File: src/rtl/multicycle_control_fsm.sv
// Multi-cycle control sequencer for the MIPS-subset CPU: walks each instruction
// through fetch/decode/execute/memory/writeback and owns the unified memory port.
`timescale 1ns/1ps
module multicycle_control_fsm #(
  parameter int MEM_TIMEOUT = 16,
  parameter int TO_W        = 8
) (
  input  logic        clk,
  input  logic        rst_n,
  input  logic        run,
  input  logic [31:0] instr,
  input  logic        zero,
  input  logic        mem_ready,
  output logic        mem_req,
  output logic        mem_we,
  output logic        mem_addr_sel,
  output logic        ir_wr,
  output logic        pc_wr,
  output logic [1:0]  pc_src,
  output logic        reg_wr,
  output logic [1:0]  reg_dst,
  output logic        mem_to_reg,
  output logic        alu_src_a,
  output logic [1:0]  alu_src_b,
  output logic [2:0]  alu_ctrl,
  output logic [3:0]  state,
  output logic        retire,
  output logic        fault,
  output logic [1:0]  fault_code
);

  typedef enum logic [3:0] {
    S_FETCH    = 4'd0,
    S_DECODE   = 4'd1,
    S_EXEC_R   = 4'd2,
    S_WB_R     = 4'd3,
    S_EXEC_I   = 4'd4,
    S_WB_I     = 4'd5,
    S_MEM_ADDR = 4'd6,
    S_MEM_RD   = 4'd7,
    S_WB_MEM   = 4'd8,
    S_MEM_WR   = 4'd9,
    S_BRANCH   = 4'd10,
    S_JR       = 4'd11,
    S_JAL      = 4'd12,
    S_FAULT    = 4'd13
  } state_t;

  localparam logic [2:0]      ALU_ADD = 3'd0;
  localparam logic [2:0]      ALU_SUB = 3'd1;
  localparam logic [2:0]      ALU_SLT = 3'd3;
  localparam logic [TO_W-1:0] TO_LAST = TO_W'(MEM_TIMEOUT - 1);

  state_t          state_q, state_d;
  logic            pending_q, pending_d;
  logic [TO_W-1:0] to_q, to_d;
  logic [1:0]      fcode_q, fcode_d;

  logic [5:0] op, funct;
  logic [2:0] r_ctrl;
  logic       fetch_req;
  logic       to_hit;
  logic       unused_instr;

  assign op           = instr[31:26];
  assign funct        = instr[5:0];
  assign r_ctrl       = (funct == 6'b101010) ? ALU_SLT : ALU_ADD;
  assign fetch_req    = run | pending_q;
  assign to_hit       = (to_q == TO_LAST);
  assign unused_instr = ^instr[25:6];

  always_comb begin
    state_d      = state_q;
    pending_d    = 1'b0;
    to_d         = '0;
    fcode_d      = fcode_q;
    mem_req      = 1'b0;
    mem_we       = 1'b0;
    mem_addr_sel = 1'b0;
    ir_wr        = 1'b0;
    pc_wr        = 1'b0;
    pc_src       = 2'b00;
    reg_wr       = 1'b0;
    reg_dst      = 2'b00;
    mem_to_reg   = 1'b0;
    alu_src_a    = 1'b0;
    alu_src_b    = 2'b00;
    alu_ctrl     = ALU_ADD;
    retire       = 1'b0;
    fault        = 1'b0;
    fault_code   = 2'b00;
    state        = state_q;

    case (state_q)
      S_FETCH: begin
        mem_req   = fetch_req;
        alu_src_b = 2'b01;
        if (fetch_req) begin
          if (mem_ready) begin
            ir_wr   = 1'b1;
            pc_wr   = 1'b1;
            state_d = S_DECODE;
          end else if (to_hit) begin
            state_d = S_FAULT;
            fcode_d = 2'b10;
          end else begin
            pending_d = 1'b1;
            to_d      = to_q + 1'b1;
          end
        end
      end
      S_DECODE: begin
        alu_src_b = 2'b11;
        case (op)
          6'b000000: begin
            if (funct == 6'b100000 || funct == 6'b100001 || funct == 6'b101010) begin
              state_d = S_EXEC_R;
            end else if (funct == 6'b001000) begin
              state_d = S_JR;
            end else begin
              state_d = S_FAULT;
              fcode_d = 2'b01;
            end
          end
          6'b001000, 6'b001001: state_d = S_EXEC_I;
          6'b100011, 6'b101011: state_d = S_MEM_ADDR;
          6'b000100, 6'b000101: state_d = S_BRANCH;
          6'b000011:            state_d = S_JAL;
          default: begin
            state_d = S_FAULT;
            fcode_d = 2'b01;
          end
        endcase
      end
      S_EXEC_R: begin
        alu_src_a = 1'b1;
        alu_ctrl  = r_ctrl;
        state_d   = S_WB_R;
      end
      S_WB_R: begin
        reg_wr    = 1'b1;
        reg_dst   = 2'b01;
        retire    = 1'b1;
        alu_src_a = 1'b1;
        alu_ctrl  = r_ctrl;
        state_d   = S_FETCH;
      end
      S_EXEC_I: begin
        alu_src_a = 1'b1;
        alu_src_b = 2'b10;
        state_d   = S_WB_I;
      end
      S_WB_I: begin
        reg_wr  = 1'b1;
        retire  = 1'b1;
        state_d = S_FETCH;
      end
      S_MEM_ADDR: begin
        alu_src_a = 1'b1;
        alu_src_b = 2'b10;
        state_d   = (op == 6'b100011) ? S_MEM_RD : S_MEM_WR;
      end
      // Data accesses share the fetch wait-state counter and fault path
      S_MEM_RD, S_MEM_WR: begin
        mem_req      = 1'b1;
        mem_addr_sel = 1'b1;
        mem_we       = (state_q == S_MEM_WR);
        if (mem_ready) begin
          retire  = (state_q == S_MEM_WR);
          state_d = (state_q == S_MEM_WR) ? S_FETCH : S_WB_MEM;
        end else if (to_hit) begin
          state_d = S_FAULT;
          fcode_d = 2'b10;
        end else begin
          to_d = to_q + 1'b1;
        end
      end
      S_WB_MEM: begin
        reg_wr     = 1'b1;
        mem_to_reg = 1'b1;
        retire     = 1'b1;
        state_d    = S_FETCH;
      end
      S_BRANCH: begin
        alu_src_a = 1'b1;
        alu_ctrl  = ALU_SUB;
        pc_src    = 2'b01;
        pc_wr     = op[0] ? ~zero : zero;
        retire    = 1'b1;
        state_d   = S_FETCH;
      end
      S_JR: begin
        pc_wr   = 1'b1;
        pc_src  = 2'b11;
        retire  = 1'b1;
        state_d = S_FETCH;
      end
      S_JAL: begin
        reg_wr  = 1'b1;
        reg_dst = 2'b10;
        pc_wr   = 1'b1;
        pc_src  = 2'b10;
        retire  = 1'b1;
        state_d = S_FETCH;
      end
      S_FAULT: begin
        fault      = 1'b1;
        fault_code = fcode_q;
      end
      default: state_d = S_FETCH;
    endcase

    // Reset must silence the memory port at once, even though FETCH requests on run
    if (!rst_n) begin
      mem_req      = 1'b0;
      mem_we       = 1'b0;
      mem_addr_sel = 1'b0;
      ir_wr        = 1'b0;
      pc_wr        = 1'b0;
      pc_src       = 2'b00;
      reg_wr       = 1'b0;
      reg_dst      = 2'b00;
      mem_to_reg   = 1'b0;
      alu_src_a    = 1'b0;
      alu_src_b    = 2'b00;
      alu_ctrl     = ALU_ADD;
      retire       = 1'b0;
      fault        = 1'b0;
      fault_code   = 2'b00;
      state        = 4'd0;
    end
  end

  always_ff @(posedge clk or negedge rst_n) begin
    if (!rst_n) begin
      state_q   <= S_FETCH;
      pending_q <= 1'b0;
      to_q      <= '0;
      fcode_q   <= 2'b00;
    end else begin
      state_q   <= state_d;
      pending_q <= pending_d;
      to_q      <= to_d;
      fcode_q   <= fcode_d;
    end
  end

endmodule

File: config.mk
export PLATFORM = asap7
export DESIGN_NAME = multicycle_control_fsm
export DESIGN_NICKNAME = d
export VERILOG_FILES = /design/src/rtl/multicycle_control_fsm.sv
export SDC_FILE = /design/constraint.sdc
export NUM_CORES = 1
export LEC_CHECK = 0
export ABC_AREA = 1
export BUFFER_PORTS_ARGS = -buffer_cell BUFx2_ASAP7_75t_R
export CORE_UTILIZATION = 45
export CORNER = TC
export DETAILED_ROUTE_END_ITERATION = 10
export HOLD_SLACK_MARGIN = 6.0
export PLACE_DENSITY = 0.75
export SLEW_MARGIN = 20
export SYNTH_ARGS = -nofsm -noshare
export SYNTH_HDL_FRONTEND = slang
export SYNTH_SLANG_ARGS = --single-unit
File: constraint.sdc
# times in ps, capacitances in fF
create_clock -name clk -period 615 [get_ports clk]
set_clock_uncertainty 5 [all_clocks]
set_input_delay 123 -clock clk [delete_from_list [all_inputs] [get_ports clk]]
set_output_delay 123 -clock clk [all_outputs]
set_load 2 [all_outputs]
==> out/metrics.json, run 1 <==
{
  "routed_via_density": 5.64,
  "run_status": "finished clean",
  "cts-root-buf": "BUFx2_ASAP7_75t_R",
  "ios": 62,
  "worst_setup_path_start_kind": "flip-flop",
  "grt_remaining_overflow": 0,
  "final_core_utilization": 0.556,
  "synth_area_leader_cell": "DFFASRHQNx1_ASAP7_75t_R",
  "fin_crit_sh": 0.745,
  "clk_pin_slew_ps": 28,
  "design_area_um2": 30.6,
  "drive_gt1_frac": 0.320,
  "final_net_count": 316,
  "clk_path_buf_depth": 2,
  "timing.hold.worst.class": "flip-flop to flip-flop",
  "quantity_of_hold_fixing_buffers_added_after_cts": 0,
  "fp.dieArea_um2": 91.9,
  "worstMarginPinSlew_ps": 118,
  "cts.htree.levels": 1,
  "finalMaxSlewViolations": 0,
  "grt_max_degree": 27,
  "cp_cell_sequence": "INVx1 -> NAND2x2 -> NOR2x1 -> NOR2x2 -> INVx2 -> OA21x2 -> BUFx2",
  "synth_top_area_share": 0.219,
  "clk-insertion-delay-late_ps": 44,
  "post-route-drc-count": 0,
  "tritoncts_sink_count": 15,
  "critical_path_buf_inv_count": 3,
  "start_util": 0.470,
  "total_standard_cell_area_after_synthesis_um2": 25.9,
  "placed_cell_area_um2": 30.2,
  "critPathRequiredTime_ps": 487,
  "route.final.wire_length_um": 441,
  "timing.critical_path.slowest_stage_cell": "DFFASRHQNx1_ASAP7_75t_R",
  "worstPathMaxFanout": 12,
  "routed_via_count": 1874,
  "core_region_area_um2": 55.1,
  "placed_cells": 328,
  "dr.first_iter.drc_count": 19,
  "rsz0062_at_grt": "false",
  "setup_total_negative_slack_ps": 0,
  "minimum_hold_slack_ps": 61.9,
  "die_w_um": 9.59,
  "power_density_nw_per_um2": 5630,
  "cellLeakagePower_nw": 23.8,
  "crit_type": "flip-flop to primary output",
  "arrival_time_of_data_at_the_critical_path_endpoint_ps": 330,
  "ys_warn_count": 1,
  "postSynthRegisterBits": 15,
  "clock_tree_from_tritoncts": "built",
  "synthDistinctLibCells": 29,
  "max_cap_viol_count": 0,
  "synthesis.instances": 226,
  "ant_nets": 0,
  "final-hold-violation-count": 0,
  "place.gp.congestion": 0.535,
  "floorplan.rows": 27,
  "path_delay_family": "flip-flops",
  "dpl.hpwl_um": 391,
  "yosysSeqAreaShare": 0.219,
  "area_added_between_synthesis_and_finish_pct": 18.3,
  "syn_area_per_cell_um2": 0.115,
  "crit_path_max_incr_delay_ps": 111,
  "timing.final.setup_violations": 0,
  "drt-wirelength-per-cell_um": 1.33,
  "vias_in_the_first_global_route": 1827,
  "post_cts_resized": 0,
  "cts_bufs_inserted": 3,
  "timing.fmax_ghz": 2.18,
  "placement.io_buffers": 40,
  "detailedRoute.firstPassIterationCount": 4,
  "vdd_drop_max_uv": 1410,
  "synthTopCellsByArea": "DFFASRHQNx1_ASAP7_75t_R, NOR2x1_ASAP7_75t_R, AOI21x1_ASAP7_75t_R",
  "slew-limit-headroom": 0.631,
  "endpoint_kind": "primary output",
  "post-cts-setup-buffer-count": 0,
  "fin_crit_ps": 458,
  "antenna_cells": 0,
  "final-instance-count-excl-fill": 332,
  "grt.total_usage": 0.0632,
  "die_h_um": 9.59,
  "grt_pass1_wl_um": 759
}
-- metrics by stage --
step	setup WS (ps)	power, mW
2_1_floorplan	236	0.141
3_3_place_gp	199	0.152
3_5_place_dp	197	0.153
4_1_cts	159	0.173
5_1_grt	146	0.180
6_report	157	0.173
-- worst min-delay path: stages, from the launching register on --
cell and delay, ps:
DFFASRHQNx1_ASAP7_75t_R 55, INVx1_ASAP7_75t_R 13, OAI21x1_ASAP7_75t_R 10, NAND2x2_ASAP7_75t_R 7
-- where the power goes --
part	internal (mW)	total, mW	switching, mW
Clock	0.0118	0.0211	0.00934
Combinational	0.0422	0.110	0.0679
Sequential	0.0280	0.0413	0.0133
Total	0.0820	0.173	0.0906
-- registers in the layout, summed over array words and instances (netlist names) --
name,cells
state_q,4
fcode_q,2
pending_q,1
to_q,8
-- area by class of cell --
cell class / count / area (µm²)
repair buffers: 41 / 3.00
tie cells: 16 / 0.700
fillers: 336 / 24.5
clock buffers: 4 / 0.423
well taps: 54 / 1.57
flip-flops and latches: 15 / 5.69
multi-input cells: 164 / 17.4
inverters: 38 / 1.82
-- logic make-up after synthesis --
| family | share of synthesized area |
|---|---|
| other cells | 0.00338 |
| compound gates | 0.164 |
| flops | 0.219 |
| simple gates | 0.485 |
| xor+xnor | 0.0248 |
| buf+inv | 0.104 |
-- cells in the mapped netlist (all sizes together) --
master	instances
AO21	6
TIELO	1
TIEHI	1
AOI21	15
NAND3	3
NOR2	49
AO32	1
NOR3	8
OA211	1
BUF	7
NAND2	26
AO221	1
OAI21	11
OR2	1
DFFASRHQN	15
OR3	6
INV	38
AND2	15
AND3	14
OA21	3
XOR2	4
-- metal layers --
metal  track usage  up-vias  routed length [µm]
M1               -      790                   -
M2           0.135      977                 162
M3           0.135       77                 226
M4          0.0182       30                  31
M5          0.0181        0                  20
M6               0        0                   0
M7               0        -                   0
-- path summary, 6_finish.rpt --
| path | start | endpoint | slack, ps | depth (start not counted) |
|---|---|---|---|---|
| min in group asynchronous | rst_n | to_q[2] | 91 | 2 |
| max in group asynchronous | rst_n | to_q[4] | 488 | 2 |
| min reg2reg | fcode_q[0] | fcode_q[0] | 62 | 3 |
| max reg2reg | state_q[0] | fcode_q[1] | 286 | 8 |
| max | state_q[0] | mem_req | 157 | 7 |
| min | fcode_q[0] | fcode_q[0] | 62 | 3 |
-- placed cells by master (no fill, tap or decap), types with 8 or more instances in the layout --
| cell type | count |
|---|---|
| TIEHIx1_ASAP7_75t_R | 15 |
| BUFx2_ASAP7_75t_R | 43 |
| OAI21x1_ASAP7_75t_R | 11 |
| NAND2x2_ASAP7_75t_R | 8 |
| INVx1_ASAP7_75t_R | 32 |
| AOI21x1_ASAP7_75t_R | 15 |
| NAND2x1_ASAP7_75t_R | 18 |
| AND3x1_ASAP7_75t_R | 14 |
| DFFASRHQNx1_ASAP7_75t_R | 15 |
| NOR2x1_ASAP7_75t_R | 45 |
| AND2x2_ASAP7_75t_R | 13 |
Power figures use the tool's default switching activity.
==> run 2, diff against run 1 <==
--- a/config.mk
+++ b/config.mk
@@ -11,7 +11,7 @@
 export CORNER = TC
 export DETAILED_ROUTE_END_ITERATION = 10
 export HOLD_SLACK_MARGIN = 6.0
-export PLACE_DENSITY = 0.75
+export PLACE_DENSITY = 0.78
 export SLEW_MARGIN = 20
 export SYNTH_ARGS = -nofsm -noshare
 export SYNTH_HDL_FRONTEND = slang
==> constraint.sdc (replaced) <==
# times in ps, capacitances in fF
create_clock -name clk -period 370 [get_ports clk]
set_clock_uncertainty 5 [all_clocks]
set_input_delay 74 -clock clk [delete_from_list [all_inputs] [get_ports clk]]
set_output_delay 74 -clock clk [all_outputs]
set_load 2 [all_outputs]
==> out/metrics.json, run 2 (same netlist as run 1, synthesis figures left out) <==
{
  "fp.dieArea_um2": 91.9,
  "start_util": 0.470,
  "antenna_cells": 0,
  "detailedRoute.firstPassIterationCount": 3,
  "clk-insertion-delay-late_ps": 43,
  "reg2regPathDepth": 8,
  "floorplan.rows": 27,
  "core_region_area_um2": 55.1,
  "grt_max_degree": 27,
  "cp_cell_sequence": "NAND2x2 -> BUFx6f -> INVx1 -> AO221x1 -> AOI21x1 -> AOI21x1 -> BUFx2",
  "most_common_cell_after_layout_fill_and_taps_aside": "BUFx2_ASAP7_75t_R",
  "cts_bufs_inserted": 3,
  "cp-endpoint": "retire",
  "slew-limit-headroom": 0.719,
  "worst_path_most_repeated_cell": "AOI21x1_ASAP7_75t_R",
  "minimum_hold_slack_ps": 43.6,
  "timing.final.setup_violations": 0,
  "endpoint_kind": "primary output",
  "power_density_nw_per_um2": 9720,
  "timing.hold.worst.class": "input pin to asynchronous set/reset pin",
  "dr.first_iter.drc_count": 27,
  "final-instance-count-excl-fill": 340,
  "placement.io_buffers": 40,
  "final_cell_mix": "BUFx2_ASAP7_75t_R, NOR2x1_ASAP7_75t_R, INVx1_ASAP7_75t_R, NAND2x1_ASAP7_75t_R",
  "placed_cells": 332,
  "first_element_of_the_critical_path": "state_q[3]",
  "regToRegStartpoint": "state_q[3]",
  "vdd_drop_max_uv": 2120,
  "cellLeakagePower_nw": 25.4,
  "final_core_utilization": 0.575,
  "finalMaxSlewViolations": 0,
  "worst_setup_path_start_kind": "flip-flop",
  "clk_pin_slew_ps": 28,
  "ant_nets": 0,
  "sequential_cell_area_um2": 5.69,
  "drt-wirelength-per-cell_um": 1.35,
  "setup_total_negative_slack_ps": 0,
  "crit_path_max_incr_delay_ps": 90,
  "fin_crit_sh": 0.982,
  "ios": 62,
  "clk_path_buf_depth": 2,
  "die_w_um": 9.59,
  "arrival_time_of_data_at_the_critical_path_endpoint_ps": 284,
  "critPathRequiredTime_ps": 291,
  "critical_path_buf_inv_count": 3,
  "final_net_count": 324,
  "vias_in_the_first_global_route": 1911,
  "crit_type": "flip-flop to primary output",
  "path_delay_family": "flip-flops",
  "largest_register_ffs": 8,
  "setup.reg_to_reg.worst_slack_ps": 80,
  "area_added_between_synthesis_and_finish_pct": 22.3,
  "grt.total_usage": 0.0644,
  "worst_path_depth": 7,
  "rsz0062_at_grt": "false",
  "filler_instances": 334,
  "largest_registers_ranked_by_flip_flop_count": "to_q x8, state_q x4, fcode_q x2",
  "design_area_um2": 31.7,
  "quantity_of_hold_fixing_buffers_added_after_cts": 0,
  "post-route-drc-count": 0,
  "clock_tree_from_tritoncts": "built",
  "placed_cell_area_um2": 30.6,
  "reg2reg_to": "fcode_q[1]",
  "die_h_um": 9.59,
  "cts-root-buf": "BUFx2_ASAP7_75t_R",
  "worstPathMaxFanout": 4,
  "final-hold-violation-count": 0,
  "timing.fmax_ghz": 2.75,
  "route.final.wire_length_um": 458,
  "place.gp.congestion": 0.518,
  "cts.htree.levels": 1,
  "routed_via_density": 5.66,
  "run_status": "finished clean",
  "timing.critical_path.slowest_stage_cell": "DFFASRHQNx1_ASAP7_75t_R",
  "grt_remaining_overflow": 0,
  "tritoncts_sink_count": 15,
  "dpl.hpwl_um": 385,
  "total_area_of_multi_input_combinational_cells_um2": 17.7,
  "regMostFlops": "to_q",
  "worstMarginPinSlew_ps": 90.0,
  "grt_pass1_wl_um": 774,
  "routed_via_count": 1925,
  "fin_crit_ps": 363,
  "max_cap_viol_count": 0,
  "drive_gt1_frac": 0.353
}
## run 2: cell count changes in the layout (fill, tap and decap cells not counted), sizes merged
cell	delta
BUF	+8
## run 2: layer usage
metal | wire (µm) | global-route usage | vias to the layer above
M7 | 0 | 0 | -
M6 | 0 | 0 | 0
M5 | 18 | 0.0205 | 0
M4 | 38 | 0.0182 | 24
M3 | 242 | 0.138 | 69
M2 | 159 | 0.135 | 1026
M1 | - | - | 806
## run 2: worst reg2reg max path, stage delays in order, from the launching register on
cell and delay [ps]:
DFFASRHQNx1_ASAP7_75t_R 90, NAND2x2_ASAP7_75t_R 28, BUFx6f_ASAP7_75t_R 23, NOR2x2_ASAP7_75t_R 24, INVx3_ASAP7_75t_R 25, OAI21x1_ASAP7_75t_R 19, NAND2x2_ASAP7_75t_R 22, NOR3x1_ASAP7_75t_R 25
NOR2x2_ASAP7_75t_R 13
## run 2: stage by stage
stage               power, mW  setup slack [ps]
finish                  0.308              6.56
global route            0.320             0.938
CTS                     0.291             0.641
detailed placement      0.261              38.9
global placement        0.259              38.9
floorplan               0.234              74.7
## run 2: worst min-delay path by stage
stage | end | slack [ps] | cells after the start
final | to_q[7] | 44 | 2
after global routing | to_q[7] | 45 | 2
after CTS | fcode_q[0] | 45 | 2
after detailed placement | fcode_q[0] | 63 | 3
after global placement | fcode_q[0] | 63 | 3
after floorplan | fcode_q[0] | 48 | 0
## run 2: cell type report
| cell class | instances | area share |
|---|---|---|
| inverters | 38 | 0.0580 |
| repair buffers | 49 | 0.124 |
| multi-input cells | 164 | 0.557 |
| tie cells | 16 | 0.0221 |
| well taps | 54 | 0.0497 |
| flip-flops and latches | 15 | 0.179 |
| clock buffers | 4 | 0.00920 |
## run 2: timing repair
action,in CTS,in global routing
endpoints found under the setup margin,5,4
gates resized for setup,0,7
pin swaps,0,1
setup buffers,2,2
## run 2: power by group
group	switching [mW]	internal, mW	total, mW
Sequential	0.0115	0.0465	0.0580
Combinational	0.133	0.0904	0.224
Clock	0.0155	0.0110	0.0266
Total	0.160	0.148	0.308
==> run 3, diff against run 2 <==
--- a/config.mk
+++ b/config.mk
@@ -11,7 +11,7 @@
 export CORNER = TC
 export DETAILED_ROUTE_END_ITERATION = 10
 export HOLD_SLACK_MARGIN = 6.0
-export PLACE_DENSITY = 0.78
+export PLACE_DENSITY_LB_ADDON = 0.1
 export SLEW_MARGIN = 20
 export SYNTH_ARGS = -nofsm -noshare
 export SYNTH_HDL_FRONTEND = slang
==> out/metrics.json, run 3 (same netlist as run 1, synthesis figures left out) <==
{
  "die_w_um": 9.59,
  "fin_crit_sh": 0.970,
  "cts_bufs_inserted": 3,
  "largest_registers_ranked_by_flip_flop_count": "to_q x8, state_q x4, fcode_q x2",
  "cellLeakagePower_nw": 24.9,
  "clock_tree_from_tritoncts": "built",
  "largest_register_ffs": 8,
  "power_density_nw_per_um2": 9540,
  "worst_path_most_repeated_cell": "AOI21x1_ASAP7_75t_R",
  "final-hold-violation-count": 0,
  "timing.hold.worst.class": "input pin to asynchronous set/reset pin",
  "route.final.wire_length_um": 441,
  "dr.first_iter.drc_count": 26,
  "max_cap_viol_count": 0,
  "setup.reg_to_reg.worst_slack_ps": 79,
  "antenna_cells": 0,
  "critPathRequiredTime_ps": 291,
  "fp.dieArea_um2": 91.9,
  "filler_instances": 369,
  "grt_remaining_overflow": 0,
  "endpoint_kind": "primary output",
  "run_status": "finished clean",
  "critical_path_buf_inv_count": 2,
  "drt-wirelength-per-cell_um": 1.30,
  "area_added_between_synthesis_and_finish_pct": 21.3,
  "routed_via_count": 1869,
  "vias_in_the_first_global_route": 1863,
  "final_net_count": 323,
  "clk_path_buf_depth": 2,
  "crit_path_max_incr_delay_ps": 85,
  "drive_gt1_frac": 0.344,
  "worstPathMaxFanout": 3,
  "path_delay_family": "flip-flops",
  "timing.final.setup_violations": 0,
  "post-route-drc-count": 0,
  "detailedRoute.firstPassIterationCount": 3,
  "grt.total_usage": 0.0630,
  "worstMarginPinSlew_ps": 90.6,
  "cts-root-buf": "BUFx2_ASAP7_75t_R",
  "core_region_area_um2": 55.1,
  "cts.htree.levels": 1,
  "routed_via_density": 5.51,
  "grt_pass1_wl_um": 755,
  "timing.critical_path.slowest_stage_cell": "DFFASRHQNx1_ASAP7_75t_R",
  "timing.fmax_ghz": 2.79,
  "minimum_hold_slack_ps": 43.8,
  "cp_cell_sequence": "NAND2x2 -> BUFx3 -> NOR2x1 -> AO221x1 -> AOI21x1 -> AOI21x1 -> BUFx2",
  "tritoncts_sink_count": 15,
  "arrival_time_of_data_at_the_critical_path_endpoint_ps": 280,
  "finalMaxSlewViolations": 0,
  "rsz0062_at_grt": "false",
  "most_common_cell_after_layout_fill_and_taps_aside": "BUFx2_ASAP7_75t_R",
  "final_cell_mix": "BUFx2_ASAP7_75t_R, NOR2x1_ASAP7_75t_R, INVx1_ASAP7_75t_R, NAND2x1_ASAP7_75t_R",
  "place.gp.congestion": 0.519,
  "regMostFlops": "to_q",
  "setup_total_negative_slack_ps": 0,
  "slew-limit-headroom": 0.717,
  "die_h_um": 9.59,
  "placed_cell_area_um2": 30.6,
  "grt_max_degree": 27,
  "vdd_drop_max_uv": 2190,
  "design_area_um2": 31.4,
  "clk-insertion-delay-late_ps": 43,
  "placement.io_buffers": 40,
  "clk_pin_slew_ps": 27,
  "crit_type": "flip-flop to primary output",
  "floorplan.rows": 27,
  "dpl.hpwl_um": 377,
  "worst_setup_path_start_kind": "flip-flop",
  "ios": 62,
  "start_util": 0.470,
  "fin_crit_ps": 359,
  "ant_nets": 0
}
-- run 3: cell types whose count changed in the layout (fill, tap and decap cells not counted) --
cell and delta:
AND2x2_ASAP7_75t_R +1, AND2x4_ASAP7_75t_R -1, BUFx6f_ASAP7_75t_R -1, INVx1_ASAP7_75t_R +1, INVx2_ASAP7_75t_R -1, NOR2x1_ASAP7_75t_R +1
NOR2x2_ASAP7_75t_R -1
-- run 3: path summary, 6_finish.rpt --
| check | from | end | cells after the start |
|---|---|---|---|
| max reg2reg | to_q[1] | to_q[6] | 6 |
| min reg2reg | fcode_q[0] | fcode_q[0] | 3 |
| max | state_q[1] | retire | 7 |
| max in group asynchronous | rst_n | fcode_q[1] | 2 |
| min in group clk | fcode_q[0] | fcode_q[0] | 3 |
| min | rst_n | to_q[1] | 2 |
-- run 3: report_power, final --
part	leakage, nW	switching, mW	total (mW)	internal [mW]
combinational	22.4	0.133	0.220	0.0864
clock	0.273	0.0155	0.0265	0.0110
sequential	2.28	0.00699	0.0534	0.0464
-- run 3: layer usage --
metal,vias up,GRT usage,routed length [µm]
M1,805,-,-
M2,976,0.141,180
M3,67,0.122,205
M4,21,0.0233,36
M5,0,0.0210,20
M6,0,0,0
M7,-,0,0
-- run 3: metrics by stage --
| step | instances | setup slack (ps) | power [mW] | util |
|---|---|---|---|---|
| 2_1_floorplan | 240 | 74.7 | 0.234 | - |
| 3_3_place_gp | 332 | 41.9 | 0.261 | 0.555 |
| 3_5_place_dp | 332 | 41.9 | 0.261 | 0.555 |
| 4_1_cts | 338 | 3.82 | 0.295 | 0.565 |
| 5_1_grt | 339 | 1.01 | 0.313 | 0.570 |
| 6_report | 339 | 11.2 | 0.300 | 0.570 |
-- run 3: repair_timing --
action	in CTS	in global routing
setup buffers	2	1
setup endpoints to repair	5	2
gates cloned	0	0
pin swaps	0	1
hold buffers	0	0
resized for setup	0	3
-- run 3: final cells by class --
class	instances	area [µm²]	area share
Sequential cell	15	5.69	0.181
Inverter	38	1.82	0.0580
Multi-Input combinational cell	164	17.6	0.559
Tap cell	54	1.57	0.0501
Clock buffer	4	0.292	0.00928
Timing Repair Buffer	48	3.79	0.121
Tie cell	16	0.700	0.0223
